## config.mk

```make
export PLATFORM = ihp-sg13g2
export DESIGN_NAME = logic_issue_queue
export DESIGN_NICKNAME = d
export VERILOG_FILES = /design/src/rtl/logic_issue_queue.sv
export SDC_FILE = /design/constraint.sdc
export NUM_CORES = 1
export LEC_CHECK = 0
export ABC_AREA = 0
export BUFFER_PORTS_ARGS = -buffer_cell sg13g2_buf_2
export CAP_MARGIN = 20
export CORE_AREA = 18 18 170 128
export DETAILED_ROUTE_END_ITERATION = 10
export DIE_AREA = 0 0 188 146
export PLACE_DENSITY = 0.88
export SLEW_MARGIN = 20
export SYNTH_ARGS = -nofsm -noshare
export SYNTH_HDL_FRONTEND = slang
export SYNTH_SLANG_ARGS = --single-unit
```

## constraint.sdc

```tcl
create_clock -name clk -period 1.3 [get_ports clk]
set_input_delay 0.325 -clock clk [delete_from_list [all_inputs] [get_ports clk]]
set_output_delay 0.325 -clock clk [all_outputs]
set_load 0.005 [all_outputs]
```

## src/rtl/logic_issue_queue.sv

```systemverilog
// logic_issue_queue: request FIFO and issue FSM feeding the andornot logic unit
module logic_issue_queue #(
    parameter int DEPTH = 4,
    parameter int WIDTH = 8
) (
    input  logic                     clk,
    input  logic                     rst,
    input  logic                     in_valid,
    output logic                     in_ready,
    input  logic [WIDTH-1:0]         in_a,
    input  logic [WIDTH-1:0]         in_b,
    input  logic [1:0]               in_ctrl,
    output logic [WIDTH-1:0]         alu_a,
    output logic [WIDTH-1:0]         alu_b,
    output logic [1:0]               alu_ctrl,
    input  logic [WIDTH-1:0]         alu_s,
    output logic                     out_valid,
    input  logic                     out_ready,
    output logic [WIDTH-1:0]         out_s,
    output logic                     out_zero,
    output logic                     out_neg,
    output logic                     out_illegal,
    output logic [$clog2(DEPTH):0]   level
);
    localparam int AW = $clog2(DEPTH);
    typedef enum logic [1:0] {IDLE, EVAL, RESULT} state_t;
    state_t state, next;
    logic [2*WIDTH+1:0] mem [DEPTH];
    logic [AW-1:0] wr_ptr, rd_ptr;
    logic push, pop;
    logic [WIDTH-1:0] res;
    assign in_ready = !rst && (level != (AW+1)'(DEPTH));
    assign push = in_valid && in_ready;
    assign res = (alu_ctrl == 2'b11) ? '0 : alu_s;
    // state register
    always_ff @(posedge clk)
        state <= rst ? IDLE : next;
    // pop the head whenever the unit is free and the FIFO holds a request
    always_comb begin
        pop = (level != '0) && (state == IDLE || (state == RESULT && out_ready));
        next = pop ? EVAL : (state == EVAL) ? RESULT : (state == RESULT && out_ready) ? IDLE : state;
    end
    // FIFO storage, not reset: occupancy is tracked by level and pointers
    always_ff @(posedge clk)
        if (push) mem[wr_ptr] <= {in_ctrl, in_a, in_b};
    // FIFO pointers and occupancy
    always_ff @(posedge clk) begin
        if (rst) begin
            wr_ptr <= '0;
            rd_ptr <= '0;
            level  <= '0;
        end else begin
            if (push) wr_ptr <= wr_ptr + AW'(1);
            if (pop) rd_ptr <= rd_ptr + AW'(1);
            level <= level + (AW+1)'(push) - (AW+1)'(pop);
        end
    end
    // operand registers load on pop; result captured in EVAL and held until taken
    always_ff @(posedge clk) begin
        if (rst) begin
            {alu_ctrl, alu_a, alu_b} <= '0;
            out_valid   <= 1'b0;
            out_s       <= '0;
            out_zero    <= 1'b0;
            out_neg     <= 1'b0;
            out_illegal <= 1'b0;
        end else begin
            if (pop) {alu_ctrl, alu_a, alu_b} <= mem[rd_ptr];
            if (state == EVAL) begin
                out_s       <= res;
                out_zero    <= (res == '0);
                out_neg     <= res[WIDTH-1];
                out_illegal <= (alu_ctrl == 2'b11);
                out_valid   <= 1'b1;
            end else if (state == RESULT && out_ready) begin
                out_valid <= 1'b0;
            end
        end
    end
endmodule

```

==> flow_results.xml, run 1 <==
<?xml version="1.0" encoding="UTF-8"?>
<metrics>
  <group name="run_status">
    <metric name="outcome" unit="">finished, violations left</metric>
    <metric name="failed_checks" unit="">fanout limit</metric>
  </group>
  <group name="cells_and_area">
    <metric name="syn_to_final_growth" unit="%">22.3</metric>
    <metric name="multi_input_combinational_cell_area" unit="µm²">3210</metric>
    <metric name="antenna_cells_inserted" unit="">0</metric>
    <metric name="number_of_standard_cells_in_the_final_layout_excluding_fillers" unit="">567</metric>
    <metric name="register_area" unit="µm²">5390</metric>
    <metric name="fill_cells" unit="">682</metric>
    <metric name="final_net_count" unit="">597</metric>
    <metric name="post-route-util" unit="%">69.2</metric>
    <metric name="finish.instance_area" unit="µm²">11100</metric>
    <metric name="final_layout_size_suffix_gt1_share" unit="%">18.9</metric>
  </group>
  <group name="clocking">
    <metric name="clock_tree.htree_level_count" unit="">4</metric>
    <metric name="clkSlewWorstSetupHoldPaths" unit="ns">0.03</metric>
    <metric name="clk_latency" unit="ns">0.30</metric>
    <metric name="tritoncts" unit="">done</metric>
    <metric name="cts_inserted_buffers" unit="">17</metric>
    <metric name="root_buffer" unit="">sg13g2_buf_8</metric>
    <metric name="cts.sinks" unit="">110</metric>
    <metric name="ctsLongestPathBuffers" unit="">2</metric>
  </group>
  <group name="timing">
    <metric name="hold_slack" unit="ns">0.210</metric>
    <metric name="finalSetupViolCount" unit="">0</metric>
    <metric name="rsz_0062_raised_after_global_routing" unit="">no</metric>
    <metric name="max_slew_margin_vs_limit" unit="%">88.7</metric>
    <metric name="timing_hold_violations_final" unit="">0</metric>
    <metric name="period_minus_slack" unit="ns">1.19</metric>
    <metric name="fin_crit_sh" unit="%">91.4</metric>
    <metric name="fanout_violations" unit="">1</metric>
    <metric name="finalMaxSlewViolations" unit="">0</metric>
    <metric name="tightestPinTransition" unit="ns">0.283</metric>
    <metric name="finalClockSkew" unit="ns">0.00951</metric>
    <metric name="achievable-frequency" unit="GHz">0.842</metric>
    <metric name="final.setup.worst_slack" unit="ns">0.112</metric>
  </group>
  <group name="global_route">
    <metric name="pin_count_of_the_biggest_net_entering_global_routing" unit="">17</metric>
    <metric name="first_global_vias" unit="">3501</metric>
    <metric name="grt_overflow" unit="">0</metric>
    <metric name="groute.usage.overall" unit="%">7.87</metric>
    <metric name="grt_pass1_wl" unit="mm">24.4</metric>
    <metric name="grt_antenna_before_repair" unit="">0</metric>
  </group>
  <group name="logic_synthesis">
    <metric name="synth-warning-count" unit="">1</metric>
    <metric name="synth_seq_area_share" unit="%">59.4</metric>
    <metric name="synth.ff_latch_count" unit="">110</metric>
    <metric name="ys_top_cells_by_area" unit="">sg13g2_dfrbpq_1 (59%), sg13g2_mux2_1 (13%), sg13g2_mux4_1 (7.6%)</metric>
    <metric name="synth.mux.area_fraction" unit="%">22.1</metric>
    <metric name="synth_compound_area_share" unit="%">4.99</metric>
    <metric name="netlist.top_cell.by_area" unit="">sg13g2_dfrbpq_1</metric>
    <metric name="largest_family_of_logic_cells_by_synthesized_area" unit="">multiplexers</metric>
    <metric name="avgSynthCellArea" unit="µm²">24.9</metric>
    <metric name="synth_cell_type_count" unit="">32</metric>
    <metric name="synth_simple_gate_area_share" unit="%">7.93</metric>
    <metric name="synth_top_cell_area_share" unit="%">59.4</metric>
    <metric name="synth_cells" unit="">365</metric>
    <metric name="synth_xor_area_share" unit="%">0.320</metric>
    <metric name="synth.cell_area" unit="µm²">9080</metric>
  </group>
  <group name="place">
    <metric name="place.detailed.hpwl" unit="mm">11.7</metric>
    <metric name="numPlacedInstances" unit="">548</metric>
    <metric name="placed_cell_area" unit="µm²">10300</metric>
    <metric name="port_buffers" unit="">63</metric>
    <metric name="place_worst_setup_slack" unit="ns">-0.0149</metric>
    <metric name="globalplace.congestion" unit="">0.518</metric>
  </group>
  <group name="pwr">
    <metric name="p_seq_share" unit="%">59.3</metric>
    <metric name="total_leakage_power" unit="nW">391</metric>
    <metric name="power.switching" unit="mW">1.61</metric>
    <metric name="max-vdd-ir-drop" unit="µV">11600</metric>
    <metric name="cellInternalPower" unit="mW">8.01</metric>
    <metric name="clkPwrFrac" unit="%">28.9</metric>
    <metric name="power_density" unit="nW/µm²">866</metric>
    <metric name="power.share.combinational" unit="%">11.8</metric>
    <metric name="power.switching_fraction" unit="%">16.7</metric>
  </group>
  <group name="floorplan">
    <metric name="die-width" unit="µm">188</metric>
    <metric name="starting_utilization_of_the_core_area" unit="%">56.6</metric>
    <metric name="core_box_area" unit="µm²">16100</metric>
    <metric name="ios" unit="">64</metric>
    <metric name="n_tap_cell" unit="">0</metric>
    <metric name="placementRows" unit="">28</metric>
    <metric name="chipHeight" unit="µm">146</metric>
    <metric name="die-area" unit="µm²">27400</metric>
  </group>
  <group name="hold_path">
    <metric name="hold_class" unit="">in -&gt; reg</metric>
    <metric name="worst_hold_startpoint" unit="">out_ready</metric>
    <metric name="min_delay_path_depth" unit="">2</metric>
    <metric name="holdPathEnd" unit="">out_valid$_SDFFE_PP0P_</metric>
  </group>
  <group name="setup_path">
    <metric name="worst-endpoint-required" unit="ns">0.98</metric>
    <metric name="end_kind" unit="">output port</metric>
    <metric name="rr_startpoint" unit="">level[2]$_SDFF_PP0_</metric>
    <metric name="setup.worst_path.start" unit="">level[1]$_SDFF_PP0_</metric>
    <metric name="reg2reg_to" unit="">alu_b[1]$_SDFFE_PP0P_</metric>
    <metric name="r2r_setup_slack" unit="ns">0.17</metric>
    <metric name="worst-setup-path-type" unit="">reg -&gt; out</metric>
    <metric name="worst_reg2reg_path_length_in_cells" unit="">7</metric>
    <metric name="critical_path_arrival" unit="ns">0.86</metric>
    <metric name="timing.critical_path.from_type" unit="">flop</metric>
    <metric name="path_max_fanout" unit="">8</metric>
  </group>
  <group name="routing">
    <metric name="antenna_violating_nets_post_route" unit="">0</metric>
    <metric name="drt-total-wl" unit="mm">15.3</metric>
    <metric name="drt-wirelength-per-cell" unit="µm">27.0</metric>
    <metric name="initialDrtViolationCount" unit="">215</metric>
    <metric name="drt-vias-per-instance" unit="">5.60</metric>
    <metric name="firstDrtPassIters" unit="">4</metric>
    <metric name="vias" unit="">3176</metric>
    <metric name="remaining_drc_errors" unit="">0</metric>
  </group>
  <group name="job">
    <metric name="max_cap_viol_count" unit="">0</metric>
  </group>
</metrics>
[through the flow]
step	total power, mW	TNS (ns)
floorplan	6.53	0
global placement	6.79	0
detailed placement	6.86	-0.0506
CTS	9.67	0
global route	9.95	0
finish	9.62	0
[layout make-up]
| cell class | count | area share [%] |
|---|---|---|
| sequential | 110 | 48.5 |
| inverter | 7 | 0.343 |
| multi-input combinational | 219 | 28.9 |
| tie | 110 | 7.19 |
| clock buffer | 17 | 6.75 |
| clock inverter | 2 | 0.0980 |
| timing repair buffer | 102 | 8.18 |
[routing by layer]
| metal | track usage (%) | vias to the layer above | wire (µm) |
|---|---|---|---|
| Metal3 | 12.3 | 31 | 6760 |
| Metal4 | 0 | 0 | 149 |
| Metal2 | 20.1 | 1449 | 8420 |
| Metal5 | 0 | - | 0 |
| Metal1 | - | 1696 | - |
[critical path: stages, from the launching register on]
cell and delay (ns):
sg13g2_dfrbpq_2 0.22, sg13g2_nor2_2 0.10, sg13g2_a21oi_1 0.12, sg13g2_buf_2 0.12
[power by group through the flow]
stage          clock network [mW]  logic [mW]  registers, mW
2_1_floorplan                   0       0.891           5.64
3_3_place_gp                    0        1.08           5.72
3_5_place_dp                    0        1.12           5.74
4_1_cts                      2.83        1.13           5.71
5_1_grt                      2.95        1.24           5.76
6_report                     2.78        1.13           5.70
[logic make-up (layout without fill, tap and decap cells)]
family | count (synthesis) | in the layout
XOR/XNOR | 2 | 2
multiplexers | 90 | 90
AO/OA/AOI/OAI | 44 | 44
other | 1 | 110
AND/OR/NAND/NOR | 83 | 83
flip-flops | 110 | 110
buffers and inverters | 35 | 128
[worst max-delay path by stage]
stage                                 to  cells past startpoint
global placement     mem[1][1]$_DFFE_PP_                      6
detailed placement   mem[1][0]$_DFFE_PP_                      6
global route                    in_ready                      3
finish                          in_ready                      3
CTS                             in_ready                      3
floorplan           mem[3][10]$_DFFE_PP_                      6
[Yosys cell counts (all sizes together)]
| cell type | instances |
|---|---|
| nor2 | 15 |
| nor4 | 3 |
| mux2 | 72 |
| a21o | 2 |
| nor3 | 5 |
| o21ai | 6 |
| inv | 7 |
| and3 | 1 |
| nand3b | 2 |
| dfrbpq | 110 |
| a22oi | 8 |
| nand2b | 22 |
| nand2 | 23 |
| a21oi | 23 |
| nand3 | 1 |
| and4 | 1 |
| tiehi | 1 |
| and2 | 5 |
| a221oi | 5 |
| buf | 28 |
| xnor2 | 2 |
| mux4 | 18 |
| or3 | 1 |
| nor2b | 4 |
[flip-flops by register name, indices dropped and copies added (netlist names)]
register	cells
alu_a	8
out_valid	1
out_illegal	1
alu_b	8
out_s	8
level	3
rd_ptr	2
wr_ptr	2
out_zero	1
mem	72
alu_ctrl	2
state	2
[cells in the final DEF, fill, tap and decap left out, types with 5 or more instances in the layout]
master / netlist / layout
sg13g2_buf_1: 7 / 25
sg13g2_buf_16: 3 / 16
sg13g2_a21oi_1: 22 / 22
sg13g2_mux4_1: 18 / 18
sg13g2_buf_2: 11 / 75
sg13g2_nand2b_1: 22 / 22
sg13g2_a221oi_1: 5 / 5
sg13g2_a22oi_1: 8 / 8
sg13g2_dfrbpq_1: 110 / 109
sg13g2_tiehi: 1 / 110
sg13g2_inv_1: 7 / 9
sg13g2_nor2_1: 14 / 14
sg13g2_nand2_1: 23 / 23
sg13g2_mux2_2: 9 / 9
sg13g2_and2_1: 5 / 5
sg13g2_o21ai_1: 6 / 6
sg13g2_mux2_1: 63 / 63
[what timing repair did]
item,CTS,global route
hold buffers,0,0
setup endpoints to repair,0,1
setup buffers,0,0
gates resized for setup,0,1
Note: power is estimated with default switching activity, not from simulation.
==> inputs of run 2 (changes only) <==
CORE_AREA = 18 18 182 120   (was 18 18 170 128)
DIE_AREA = 0 0 200 138   (was 0 0 188 146)
==> run 2 against run 1 <==
Net effect:
- the run still ends with fanout limit unresolved
- cell count up 0.53%
- routed wire length down 1.0%
- utilization up 0.30 points
- non-clock buffer count up 3
- register-to-register slack about the same
- clock-buffer cell count unchanged
- first-iteration DRC count down 9.8%
- clock skew down 0.0043 ns
- combinational power about the same
- hold slack worse by 0.019 ns
- largest cell class unchanged
==> flow_results.xml, run 2 (synthesized netlist as in run 1, its figures left out) <==
<?xml version="1.0" encoding="UTF-8"?>
<metrics>
  <group name="timing">
    <metric name="max_slew_margin_vs_limit" unit="%">92.0</metric>
    <metric name="finalMaxSlewViolations" unit="">0</metric>
    <metric name="timing_hold_violations_final" unit="">0</metric>
    <metric name="fin_crit_sh" unit="%">88.0</metric>
    <metric name="final.setup.worst_slack" unit="ns">0.156</metric>
    <metric name="finalSetupViolCount" unit="">0</metric>
    <metric name="finalClockSkew" unit="ns">0.00523</metric>
    <metric name="fanout_violations" unit="">1</metric>
    <metric name="tightestPinTransition" unit="ns">0.201</metric>
    <metric name="achievable-frequency" unit="GHz">0.874</metric>
    <metric name="rsz_0062_raised_after_global_routing" unit="">no</metric>
    <metric name="period_minus_slack" unit="ns">1.14</metric>
  </group>
  <group name="clocking">
    <metric name="root_buffer" unit="">sg13g2_buf_8</metric>
    <metric name="clock_tree.htree_level_count" unit="">4</metric>
    <metric name="clkSlewWorstSetupHoldPaths" unit="ns">0.03</metric>
    <metric name="postCtsHoldBufs" unit="">0</metric>
    <metric name="tritoncts" unit="">done</metric>
    <metric name="ctsLongestPathBuffers" unit="">2</metric>
    <metric name="clk_latency" unit="ns">0.30</metric>
    <metric name="cts_inserted_buffers" unit="">17</metric>
    <metric name="cts.repair.resized" unit="">0</metric>
    <metric name="cts.repair_timing.setup_buffer_count" unit="">0</metric>
    <metric name="cts.sinks" unit="">110</metric>
  </group>
  <group name="pwr">
    <metric name="total_leakage_power" unit="nW">386</metric>
    <metric name="finalPower" unit="mW">9.61</metric>
    <metric name="power_density" unit="nW/µm²">860</metric>
    <metric name="max-vdd-ir-drop" unit="µV">29900</metric>
  </group>
  <group name="routing">
    <metric name="drt-wirelength-per-cell" unit="µm">26.6</metric>
    <metric name="drt-total-wl" unit="mm">15.2</metric>
    <metric name="vias" unit="">3227</metric>
    <metric name="routed.top_layer" unit="">Metal4</metric>
    <metric name="initialDrtViolationCount" unit="">194</metric>
    <metric name="firstDrtPassIters" unit="">4</metric>
    <metric name="remaining_drc_errors" unit="">0</metric>
    <metric name="wl_metal3" unit="mm">7.03</metric>
    <metric name="route.metal4.wl" unit="µm">263</metric>
    <metric name="detail_route.wirelength.metal2" unit="mm">7.88</metric>
    <metric name="antenna_violating_nets_post_route" unit="">0</metric>
    <metric name="drt-vias-per-instance" unit="">5.66</metric>
  </group>
  <group name="global_route">
    <metric name="first_global_vias" unit="">3513</metric>
    <metric name="pin_count_of_the_biggest_net_entering_global_routing" unit="">17</metric>
    <metric name="grt_antenna_before_repair" unit="">0</metric>
    <metric name="grt_overflow" unit="">0</metric>
    <metric name="groute.usage.overall" unit="%">7.51</metric>
    <metric name="grt_pass1_wl" unit="mm">23.8</metric>
  </group>
  <group name="setup_path">
    <metric name="worst-endpoint-required" unit="ns">0.98</metric>
    <metric name="worstSetupEndpoint" unit="">in_ready</metric>
    <metric name="reg2reg_to" unit="">alu_a[2]$_SDFFE_PP0P_</metric>
    <metric name="rr_startpoint" unit="">level[2]$_SDFF_PP0_</metric>
    <metric name="end_kind" unit="">output port</metric>
    <metric name="path_max_fanout" unit="">6</metric>
    <metric name="worst-setup-path-type" unit="">in -&gt; out</metric>
    <metric name="timing.critical_path.from_type" unit="">primary input</metric>
    <metric name="r2r_setup_slack" unit="ns">0.16</metric>
    <metric name="worst_reg2reg_path_length_in_cells" unit="">6</metric>
    <metric name="setup.worst_path.start" unit="">rst</metric>
    <metric name="critical_path_arrival" unit="ns">0.82</metric>
  </group>
  <group name="job">
    <metric name="max_cap_viol_count" unit="">0</metric>
  </group>
  <group name="cells_and_area">
    <metric name="largest_register_ffs" unit="">72</metric>
    <metric name="most-common-layout-cells" unit="">sg13g2_dfrbpq_1 (110), sg13g2_tiehi (110), sg13g2_buf_2 (69), sg13g2_mux2_1 (63), sg13g2_buf_1 (28)</metric>
    <metric name="syn_to_final_growth" unit="%">23.1</metric>
    <metric name="final_layout_size_suffix_gt1_share" unit="%">18.6</metric>
    <metric name="largest_register_by_flop_count" unit="">mem</metric>
    <metric name="antenna_cells_inserted" unit="">0</metric>
    <metric name="final_net_count" unit="">600</metric>
  </group>
  <group name="place">
    <metric name="globalplace.congestion" unit="">0.476</metric>
    <metric name="port_buffers" unit="">63</metric>
    <metric name="place.detailed.hpwl" unit="mm">11.8</metric>
    <metric name="place_worst_setup_slack" unit="ns">-0.00702</metric>
  </group>
  <group name="floorplan">
    <metric name="core_box_area" unit="µm²">16100</metric>
    <metric name="ios" unit="">64</metric>
    <metric name="n_tap_cell" unit="">0</metric>
    <metric name="chipHeight" unit="µm">138</metric>
    <metric name="placementRows" unit="">26</metric>
    <metric name="starting_utilization_of_the_core_area" unit="%">56.4</metric>
    <metric name="die-area" unit="µm²">27600</metric>
    <metric name="die-width" unit="µm">200</metric>
  </group>
  <group name="run_status">
    <metric name="failed_checks" unit="">fanout limit</metric>
    <metric name="outcome" unit="">finished, violations left</metric>
  </group>
  <group name="hold_path">
    <metric name="hold_class" unit="">in -&gt; reg</metric>
  </group>
</metrics>
## run 2: stage by stage
| step | hold slack, ns | std cells | TNS, ns | instance area [µm²] | utilization, % |
|---|---|---|---|---|---|
| finish | 0.192 | 570 | 0 | 11200 | 69.5 |
| floorplan | 0.289 | 474 | 0 | 9870 | - |
| global placement | 0.289 | 551 | 0 | 10400 | 64.8 |
| CTS | 0.172 | 570 | 0 | 11200 | 69.5 |
| detailed placement | 0.293 | 551 | -0.0100 | 10400 | 64.8 |
| global route | 0.185 | 570 | 0 | 11200 | 69.5 |
## run 2: worst max-delay path: stages
cell and delay [ns]:
sg13g2_buf_2 0.06, sg13g2_buf_1 0.11, sg13g2_buf_1 0.13, sg13g2_a21oi_1 0.10, sg13g2_buf_2 0.10
## run 2: power breakdown
part / switching (mW) / total [mW] / internal (mW)
clock: 0.920 / 2.77 / 1.85
sequential: 0.249 / 5.70 / 5.45
combinational: 0.417 / 1.14 / 0.724
## run 2: worst min-delay path by stage
| stage | startpoint | to | slack [ns] | cells after the start |
|---|---|---|---|---|
| final | out_ready | out_valid$_SDFFE_PP0P_ | 0.19 | 2 |
| after detailed placement | out_valid$_SDFFE_PP0P_ | out_valid$_SDFFE_PP0P_ | 0.29 | 2 |
| after CTS | out_ready | out_valid$_SDFFE_PP0P_ | 0.17 | 2 |
| after global routing | out_ready | out_valid$_SDFFE_PP0P_ | 0.18 | 2 |
| after floorplan | out_valid$_SDFFE_PP0P_ | out_valid$_SDFFE_PP0P_ | 0.29 | 2 |
| after global placement | alu_b[4]$_SDFFE_PP0P_ | alu_b[4]$_SDFFE_PP0P_ | 0.29 | 2 |
## run 2: per-layer routing
layer	GRT usage, %	up-vias
Metal1	-	1701
Metal2	18.0	1473
Metal3	12.5	53
Metal4	0	0
Metal5	0	-
## run 2: area by class of cell
| cell class | instances | area, µm² |
|---|---|---|
| repair buffers | 105 | 982 |
| flip-flops and latches | 110 | 5390 |
| tie cells | 110 | 798 |
| inverters | 7 | 38.1 |
| clock inverters | 2 | 10.9 |
| clock buffers | 17 | 749 |
| fillers | 697 | 4910 |
| multi-input cells | 219 | 3210 |
